[src/rtl/uart_8.sv]
`default_nettype none
// ============================================================================
// Module   : uart_8
// Purpose  : 8N1 UART with an oversampled receiver and an optional
//            transmitter (built only when UART8_TX_EN is defined).
// Revision : 1.0
// ============================================================================
module uart_8 #(
    parameter int CLOCK_RATE = 12000000,
    parameter int BAUD_RATE  = 9600,
    parameter int OVERSAMPLE = 16
) (
    input  logic       clk,
    input  logic       reset,
    input  logic       rxEn,
    input  logic       rxIn,
    output logic       rxBusy,
    output logic       rxDone,
    output logic       rxErr,
    output logic [7:0] rxOut,
    input  logic       txEn,
    input  logic       txStart,
    input  logic [7:0] txIn,
    output logic       txBusy,
    output logic       txDone,
    output logic       txOut
);

    localparam int RX_DIV = CLOCK_RATE / (BAUD_RATE * OVERSAMPLE);
    localparam int RX_CW  = (RX_DIV > 1) ? $clog2(RX_DIV) : 1;
    localparam int OS_CW  = $clog2(OVERSAMPLE);

    localparam logic [RX_CW-1:0] RX_DIV_LAST  = RX_CW'(RX_DIV - 1);
    localparam logic [OS_CW-1:0] OS_LAST      = OS_CW'(OVERSAMPLE - 1);
    localparam logic [OS_CW-1:0] OS_HALF_LAST = OS_CW'(OVERSAMPLE / 2 - 1);

    localparam logic [2:0] RX_IDLE  = 3'd0;
    localparam logic [2:0] RX_START = 3'd1;
    localparam logic [2:0] RX_DATA  = 3'd2;
    localparam logic [2:0] RX_STOP  = 3'd3;
    localparam logic [2:0] RX_ERROR = 3'd4;

    logic             rx_meta_q,  rx_meta_d;
    logic             rx_sync_q,  rx_sync_d;
    logic [RX_CW-1:0] rx_div_q,   rx_div_d;
    logic [2:0]       rx_state_q, rx_state_d;
    logic [OS_CW-1:0] rx_os_q,    rx_os_d;
    logic [2:0]       rx_bit_q,   rx_bit_d;
    logic [7:0]       rx_shift_q, rx_shift_d;
    logic [7:0]       rx_out_q,   rx_out_d;
    logic             rx_done_q,  rx_done_d;
    logic             rx_err_q,   rx_err_d;
    logic             rx_tick;

    always_comb begin
        rx_tick    = (rx_div_q == RX_DIV_LAST);
        rx_div_d   = rx_tick ? '0 : rx_div_q + 1'b1;
        rx_meta_d  = rxIn;
        rx_sync_d  = rx_meta_q;
        rx_state_d = rx_state_q;
        rx_os_d    = rx_os_q;
        rx_bit_d   = rx_bit_q;
        rx_shift_d = rx_shift_q;
        rx_out_d   = rx_out_q;
        rx_done_d  = 1'b0;
        rx_err_d   = rx_err_q;

        if (!rxEn) begin
            rx_state_d = RX_IDLE;
            rx_os_d    = '0;
            rx_err_d   = 1'b0;
        end else if (rx_tick) begin
            case (rx_state_q)
                RX_IDLE: begin
                    if (!rx_sync_q) begin
                        rx_state_d = RX_START;
                        rx_os_d    = '0;
                    end
                end
                RX_START: begin
                    // Half a bit in: a high line here was only a glitch.
                    if (rx_os_q == OS_HALF_LAST) begin
                        rx_os_d    = '0;
                        rx_bit_d   = '0;
                        rx_state_d = rx_sync_q ? RX_IDLE : RX_DATA;
                    end else begin
                        rx_os_d = rx_os_q + 1'b1;
                    end
                end
                RX_DATA: begin
                    if (rx_os_q == OS_LAST) begin
                        rx_os_d    = '0;
                        rx_shift_d = {rx_sync_q, rx_shift_q[7:1]};
                        rx_bit_d   = rx_bit_q + 1'b1;
                        if (rx_bit_q == 3'd7) begin
                            rx_state_d = RX_STOP;
                        end
                    end else begin
                        rx_os_d = rx_os_q + 1'b1;
                    end
                end
                RX_STOP: begin
                    if (rx_os_q == OS_LAST) begin
                        rx_os_d = '0;
                        if (rx_sync_q) begin
                            rx_out_d   = rx_shift_q;
                            rx_done_d  = 1'b1;
                            rx_state_d = RX_IDLE;
                        end else begin
                            rx_err_d   = 1'b1;
                            rx_state_d = RX_ERROR;
                        end
                    end else begin
                        rx_os_d = rx_os_q + 1'b1;
                    end
                end
                RX_ERROR: begin
                    if (rx_sync_q) begin
                        rx_err_d   = 1'b0;
                        rx_state_d = RX_IDLE;
                    end
                end
                default: rx_state_d = RX_IDLE;
            endcase
        end
    end

    always_ff @(posedge clk) begin
        if (reset) begin
            rx_meta_q  <= 1'b1;
            rx_sync_q  <= 1'b1;
            rx_div_q   <= '0;
            rx_state_q <= RX_IDLE;
            rx_os_q    <= '0;
            rx_bit_q   <= '0;
            rx_shift_q <= '0;
            rx_out_q   <= '0;
            rx_done_q  <= 1'b0;
            rx_err_q   <= 1'b0;
        end else begin
            rx_meta_q  <= rx_meta_d;
            rx_sync_q  <= rx_sync_d;
            rx_div_q   <= rx_div_d;
            rx_state_q <= rx_state_d;
            rx_os_q    <= rx_os_d;
            rx_bit_q   <= rx_bit_d;
            rx_shift_q <= rx_shift_d;
            rx_out_q   <= rx_out_d;
            rx_done_q  <= rx_done_d;
            rx_err_q   <= rx_err_d;
        end
    end

    assign rxBusy = (rx_state_q == RX_START) || (rx_state_q == RX_DATA) ||
                    (rx_state_q == RX_STOP);
    assign rxDone = rx_done_q;
    assign rxErr  = rx_err_q;
    assign rxOut  = rx_out_q;

`ifdef UART8_TX_EN
    localparam int TX_DIV = CLOCK_RATE / BAUD_RATE;
    localparam int TX_CW  = (TX_DIV > 1) ? $clog2(TX_DIV) : 1;
    localparam logic [TX_CW-1:0] TX_DIV_LAST = TX_CW'(TX_DIV - 1);

    localparam logic [1:0] TX_IDLE  = 2'd0;
    localparam logic [1:0] TX_START = 2'd1;
    localparam logic [1:0] TX_DATA  = 2'd2;
    localparam logic [1:0] TX_STOP  = 2'd3;

    logic [1:0]       tx_state_q, tx_state_d;
    logic [TX_CW-1:0] tx_cnt_q,   tx_cnt_d;
    logic [2:0]       tx_bit_q,   tx_bit_d;
    logic [7:0]       tx_shift_q, tx_shift_d;
    logic             tx_out_q,   tx_out_d;
    logic             tx_done_q,  tx_done_d;
    logic             tx_tick;

    always_comb begin
        tx_tick    = (tx_cnt_q == TX_DIV_LAST);
        tx_state_d = tx_state_q;
        tx_cnt_d   = tx_tick ? '0 : tx_cnt_q + 1'b1;
        tx_bit_d   = tx_bit_q;
        tx_shift_d = tx_shift_q;
        tx_out_d   = tx_out_q;
        tx_done_d  = 1'b0;

        if (!txEn) begin
            tx_state_d = TX_IDLE;
            tx_cnt_d   = '0;
            tx_out_d   = 1'b1;
        end else begin
            case (tx_state_q)
                TX_IDLE: begin
                    tx_cnt_d = '0;
                    tx_out_d = 1'b1;
                    if (txStart) begin
                        tx_shift_d = txIn;
                        tx_state_d = TX_START;
                        tx_out_d   = 1'b0;
                    end
                end
                TX_START: begin
                    if (tx_tick) begin
                        tx_state_d = TX_DATA;
                        tx_bit_d   = '0;
                        tx_out_d   = tx_shift_q[0];
                    end
                end
                TX_DATA: begin
                    if (tx_tick) begin
                        if (tx_bit_q == 3'd7) begin
                            tx_state_d = TX_STOP;
                            tx_out_d   = 1'b1;
                        end else begin
                            tx_bit_d   = tx_bit_q + 1'b1;
                            tx_shift_d = {1'b0, tx_shift_q[7:1]};
                            tx_out_d   = tx_shift_q[1];
                        end
                    end
                end
                default: begin
                    if (tx_tick) begin
                        tx_state_d = TX_IDLE;
                        tx_done_d  = 1'b1;
                        tx_out_d   = 1'b1;
                    end
                end
            endcase
        end
    end

    always_ff @(posedge clk) begin
        if (reset) begin
            tx_state_q <= TX_IDLE;
            tx_cnt_q   <= '0;
            tx_bit_q   <= '0;
            tx_shift_q <= '0;
            tx_out_q   <= 1'b1;
            tx_done_q  <= 1'b0;
        end else begin
            tx_state_q <= tx_state_d;
            tx_cnt_q   <= tx_cnt_d;
            tx_bit_q   <= tx_bit_d;
            tx_shift_q <= tx_shift_d;
            tx_out_q   <= tx_out_d;
            tx_done_q  <= tx_done_d;
        end
    end

    assign txBusy = (tx_state_q != TX_IDLE);
    assign txDone = tx_done_q;
    assign txOut  = tx_out_q;
`else
    logic unused_tx;
    assign unused_tx = ^{txEn, txStart, txIn};
    assign txBusy    = 1'b0;
    assign txDone    = 1'b0;
    assign txOut     = 1'b1;
`endif

endmodule
`default_nettype wire

[config.mk]
export PLATFORM = ihp-sg13g2
export DESIGN_NAME = uart_8
export DESIGN_NICKNAME = d
export VERILOG_FILES = /design/src/rtl/uart_8.sv
export SDC_FILE = /design/constraint.sdc
export NUM_CORES = 1
export LEC_CHECK = 0
export BUFFER_PORTS_ARGS = -buffer_cell sg13g2_buf_2
export CORE_MARGIN = 24
export CORE_UTILIZATION = 51
export DETAILED_ROUTE_END_ITERATION = 16
export PLACE_DENSITY_LB_ADDON = 0.15
export SETUP_SLACK_MARGIN = 0.3
export SYNTH_ARGS = -nofsm -noshare
export SYNTH_HDL_FRONTEND = slang
export SYNTH_SLANG_ARGS = --single-unit
[constraint.sdc]
create_clock -name clk -period 1.2 [get_ports clk]
set_input_delay 0.24 -clock clk [delete_from_list [all_inputs] [get_ports clk]]
set_output_delay 0.24 -clock clk [all_outputs]
set_load 0.01 [all_outputs]
==> run_results.csv, run 1 <==
group,metric,value,unit
global_route,track_usage,0.0468,
setup_path,required,1.29,ns
power_and_ir_drop,pwr-share-clk,0.260,
layout,instances_no_fill,325,
clock_network,cts_tree,"done",
layout,area_growth,32.4,%
setup_path,reg2reg_depth,8,
timing,relSlewSlack,0.905,
layout,final_common_cell,"buf_1",
clock_network,clockBufferDepth,2,
setup_path,endpoint,"rx_os_q[1]",
clock_network,clk_latency,0.23,ns
die,nWellTaps,0,
setup_path,r2r-end,"rx_os_q[1]",
layout,fill_cells,317,
global_route,grt_pass1_wl,9220,µm
layout,final_nets,334,
die,rows,21,
timing,post-route-period-util,0.951,
setup_path,cp-end-kind,"flip-flop",
timing,clock_skew,0.00766,ns
run_status,status,"finished, final reports clean",
clock_network,cts_root_buf,"buf_4",
clock_network,cts_buffers,9,
die,die_area,0.0170,mm²
power_and_ir_drop,power,2.35,mW
clock_network,htreeDepth,3,
timing,max_freq,877,MHz
synth,synth.ff_latch_count,37,
timing,final_hold_viol_count,0,
power_and_ir_drop,p_per_area,512,mW/mm²
routing,routedWlPerCell,18.2,µm
die,die_w,130,µm
synth,synth_area,0.00346,mm²
power_and_ir_drop,combPwrFrac,0.026,
setup_path,cp-startpoint,"rx_div_q[0]",
setup_path,path_max_fanout,6,
synth,yosysWarnings,1,
layout,mostFrequentLayoutCells,"buf_1 (41), tiehi (38), dfrbpq_1 (27)",
synth,syn_area_per_cell,15.9,µm²
die,initial_core_util,0.532,
routing,ant_nets,0,
routing,first_pass_iters,4,
routing,vias,1736,
routing,first_iter_violations,96,
hold_path,whs_path_depth,2,
power_and_ir_drop,seqPwrFrac,0.714,
placement,dp.cells,281,
global_route,antenna_found_initial,0,
timing,slew_violations,0,
setup_path,rrSetupSlack,0.06,ns
synth,ys_types,31,
synth,synthCells,218,
timing,tightest_slew,0.239,ns
timing,rsz0062_at_grt,"true",
job,cap_violations,0,
hold_path,hold_path.class,"input port to flip-flop",
synth,yosysSeqAreaShare,0.523,
routing,drc,0,
global_route,grt_pass1_vias,1606,
routing,via_per_inst,5.34,
setup_path,arrival,1.23,ns
clock_network,clock-sinks,37,
power_and_ir_drop,p_int,2.01,mW
placement,port_buffers,14,
timing,drv_fanout,0,
layout,final_util,0.704,
die,die_h,130,µm
layout,drive_gt1_frac,0.274,
setup_path,worstSetupStartpointType,"flip-flop",
synth,synth_ff_type,"dfrbpq_1",
power_and_ir_drop,power.switching,0.338,mW
layout,diodes,0,
routing,routed_wl,5910,µm
timing,setup_viol,0,
placement,hpwl,3980,µm
setup_path,r2r-start,"rx_div_q[0]",
placement,gp_congestion,0.472,
setup_path,path_class,"flip-flop to flip-flop",
clock_network,clk_pin_slew,0.04,ns
timing,finalCriticalPeriod,1.14,ns
die,io_pins,28,
global_route,grt_max_degree,9,
clock_network,ctsHoldBuffers,0,
global_route,overflow,0,
power_and_ir_drop,p_leak,143,nW
power_and_ir_drop,ir_drop,0.00567,V
die,core_area,0.00652,mm²
power_and_ir_drop,swShare,0.144,
[cells in the mapped netlist (all sizes together), types with 4 or more instances]
library cell,number,area [µm²]
a21oi,32,290
and3,5,63.5
buf,14,129
dfrbpq,37,1810
inv,6,32.7
nand2,42,305
nand2b,4,36.3
nand4,10,109
nor2,14,105
nor2b,4,36.3
nor3,9,81.6
o21ai,8,72.6
or2,4,36.3
[metrics by stage]
step | setup slack [ns] | setup TNS (ns) | area (µm²) | hold slack, ns
2_1_floorplan | 0.132 | 0 | 3840 | 0.266
3_3_place_gp | 0.0809 | 0 | 4040 | 0.270
3_5_place_dp | 0.0574 | 0 | 4040 | 0.271
4_1_cts | 0.108 | 0 | 4410 | 0.169
5_1_grt | -0.0233 | -0.0233 | 4580 | 0.158
6_report | 0.0591 | 0 | 4580 | 0.183
[logic make-up after synthesis]
| group | count (synthesis) | synth area share |
|---|---|---|
| muxes | 2 | 0.0105 |
| xor gates and xnor gates | 4 | 0.0168 |
| AOI/OAI and AO/OA | 46 | 0.125 |
| DFF | 37 | 0.523 |
| other | 2 | 0.00419 |
| buffers and inverters | 20 | 0.0466 |
| and+or+nand+nor | 107 | 0.273 |
[power by group through the flow]
stage,clock network (mW),logic [mW],registers [mW]
after CTS,0.636,0.0569,1.68
after floorplan,0,0.0362,1.70
after detailed placement,0,0.0544,1.70
after global placement,0,0.0540,1.70
after global routing,0.694,0.0697,1.68
final,0.610,0.0603,1.68
[worst max-delay path: stages, from the launching register on]
cell and delay (ns):
dfrbpq_2 0.18, and3_2 0.15, buf_2 0.08, nand4_1 0.09, buf_4 0.12, buf_2 0.10, o21ai_1 0.11, a22oi_1 0.09
nor2_1 0.08
[timing repair]
action                                  CTS  global route
setup buffers                            13            15
endpoints found under the setup margin   29            32
pin swaps                                17            10
gates resized for setup                  25            15
[cell type report]
type,count,area (µm²),share of cell area
tie,40,290,0.0633
sequential,37,1830,0.399
inverter,6,32.7,0.00712
clock buffer,13,160,0.0348
multi-input combinational,159,1630,0.356
timing repair buffer,67,624,0.136
clock inverter,3,16.3,0.00356
[state kept, by name (all words and copies together), names as in the netlist, 3 cells and up]
signal and cells:
rx_os_q 4, rx_shift_q 8, rx_state_q 3, rx_bit_q 3, rxOut 8, rx_div_q 7
[worst min-delay path by stage]
stage,from,end,slack [ns]
2_1_floorplan,rx_div_q[0],rx_div_q[0],0.27
3_3_place_gp,rx_meta_q,rx_sync_q,0.27
3_5_place_dp,rx_meta_q,rx_sync_q,0.27
4_1_cts,rxIn,rx_meta_q,0.17
5_1_grt,rxIn,rx_meta_q,0.16
6_report,rxIn,rx_meta_q,0.18
[metal layers]
layer / GRT usage / wire length (µm)
Metal3: 0.0688 / 2380
Metal4: 0 / 276
Metal2: 0.125 / 3260
Metal5: 0 / 0
No activity file was read; power rests on OpenSTA's default activity.
==> run 2, diff against run 1 <==
- CORE_UTILIZATION: 51 -> 57
- MAX_ROUTING_LAYER: not set -> Metal4
- clock period: 1.2 -> 1.1 ns (I/O delays scaled with it)
==> run 2 against run 1 <==
The flow now finishes with violations (negative setup slack). Clock power grew 11%. Die area shrank 6.7%. Sequential share of layout area shrank 1.2 points. Global-route usage grew 3.7 points. Final cell count grew 1.8%. Maximum frequency shrank 1.3%. Hold slack lost 0.019 ns. Sequential power grew 9%. Cell area grew 3.1%. Critical path type unchanged. Largest cell class unchanged.
==> run_results.csv, run 2 (synthesis results as in run 1) <==
group,metric,value,unit
run_status,status,"finished with violations",
run_status,violations,"negative setup slack",
setup_path,worstSetupStartpointType,"flip-flop",
setup_path,cp_slowest_stage_delay,0.20,ns
die,nWellTaps,0,
timing,relSlewSlack,0.900,
power_and_ir_drop,power,2.58,mW
setup_path,slowest_stage,"and3_2",
clock_network,clk_pin_slew,0.05,ns
clock_network,cts_buffers,9,
clock_network,clockBufferDepth,2,
timing,slew_violations,0,
setup_path,cp_common_cell,"and3_2",
routing,first_pass_iters,4,
setup_path,cp-end-kind,"flip-flop",
clock_network,cts_root_buf,"buf_4",
global_route,grt_max_degree,9,
die,initial_core_util,0.620,
global_route,grt_pass1_vias,1863,
timing,tightest_slew,0.252,ns
layout,final_nets,340,
routing,via_per_inst,5.87,
clock_network,clock-sinks,37,
placement,port_buffers,14,
die,die_w,126,µm
routing,metal2Wirelength,3830,µm
power_and_ir_drop,p_per_area,546,mW/mm²
timing,final_hold_viol_count,0,
clock_network,htreeDepth,3,
placement,dp.cells,290,
die,core_area,0.00558,mm²
layout,area_growth,36.5,%
setup_path,arrival,1.26,ns
timing,drv_fanout,0,
setup_path,path_cells,"and3_2, and3_2, nand3_1, buf_1, o21ai_1, a21oi_1",
placement,dpl_cell_area,0.00412,mm²
setup_path,path_max_fanout,8,
routing,drc,0,
routing,vias,1944,
layout,final_common_cell,"buf_1",
setup_path,path_class,"flip-flop to flip-flop",
layout,diodes,0,
power_and_ir_drop,p_leak,88.2,nW
clock_network,clk_latency,0.23,ns
timing,finalCriticalPeriod,1.16,ns
timing,setup_viol,2,
timing,worst_slack,-0.0558,ns
timing,fin_setup_tns,-0.0849,ns
die,die_h,126,µm
global_route,track_usage,0.0842,
routing,ant_nets,0,
global_route,grt_pass1_wl,11000,µm
die,rows,19,
layout,final_area,0.00473,mm²
job,cap_violations,0,
timing,rsz0062_at_grt,"true",
hold_path,hold_path.class,"input port to flip-flop",
clock_network,cts_tree,"done",
power_and_ir_drop,ir_drop,0.00538,V
global_route,antenna_found_initial,0,
placement,hpwl,4430,µm
placement,gp_congestion,0.588,
die,die_area,0.0159,mm²
routing,first_iter_violations,144,
setup_path,required,1.21,ns
timing,post-route-period-util,1.05,
routing,routed_wl,7100,µm
clock_network,ctsHoldBuffers,0,
placement,dp_slack,-0.00190,ns
routing,wl_metal3,2810,µm
timing,clock_skew,0.0103,ns
layout,instances_no_fill,331,
die,io_pins,28,
routing,dr.max_layer_used,"Metal4",
routing,wl_metal4,463,µm
timing,max_freq,865,MHz
layout,drive_gt1_frac,0.326,
routing,routedWlPerCell,21.4,µm
global_route,overflow,0,
layout,mostFrequentLayoutCells,"buf_1 (45), tiehi (38), dfrbpq_1 (28)",
[run 2: per-layer routing]
metal / GRT usage / up-vias
Metal1: - / 957
Metal2: 0.168 / 892
Metal3: 0.0841 / 95
Metal4: 0 / 0
Metal5: - / -
[run 2: path summary, 6_finish.rpt]
check / slack [ns] / end / from / cells past startpoint
min reg2reg: 0.29 / rxErr / rxErr / 2
max reg2reg: -0.06 / rx_state_q[0] / rx_div_q[2] / 6
min: 0.16 / rx_meta_q / rxIn / 2
max: -0.06 / rx_state_q[0] / rx_div_q[2] / 6
[run 2: report_power, final]
part / internal (mW) / switching, mW
Combinational: 0.0190 / 0.0544
Clock: 0.349 / 0.331
Sequential: 1.82 / 0.00445
[run 2: what timing repair did]
item,in CTS,in global routing
setup endpoints to repair,34,34
gates resized for setup,31,30
pin swaps,13,10
cloned,0,0
hold endpoints to repair,0,0
setup buffers,20,5
[run 2: worst max-delay path, delay by kind of cell (launching register included)]
kind	cells	cell delay (ns)
compound gates	2	0.22
buf+inv	1	0.13
flops	1	0.19
simple gates	3	0.50
[run 2: layout make-up]
type,count,area (µm²)
clock buffer,13,160
clock inverter,3,16.3
fill,190,858
inverter,6,32.7
multi-input combinational,159,1720
sequential,37,1830
tie,40,290
timing repair buffer,73,682
[run 2: through the flow]
step	utilization	hold slack [ns]
global route	0.846	0.159
detailed placement	0.738	0.278
floorplan	-	0.266
global placement	0.738	0.274
CTS	0.818	0.153
finish	0.846	0.164
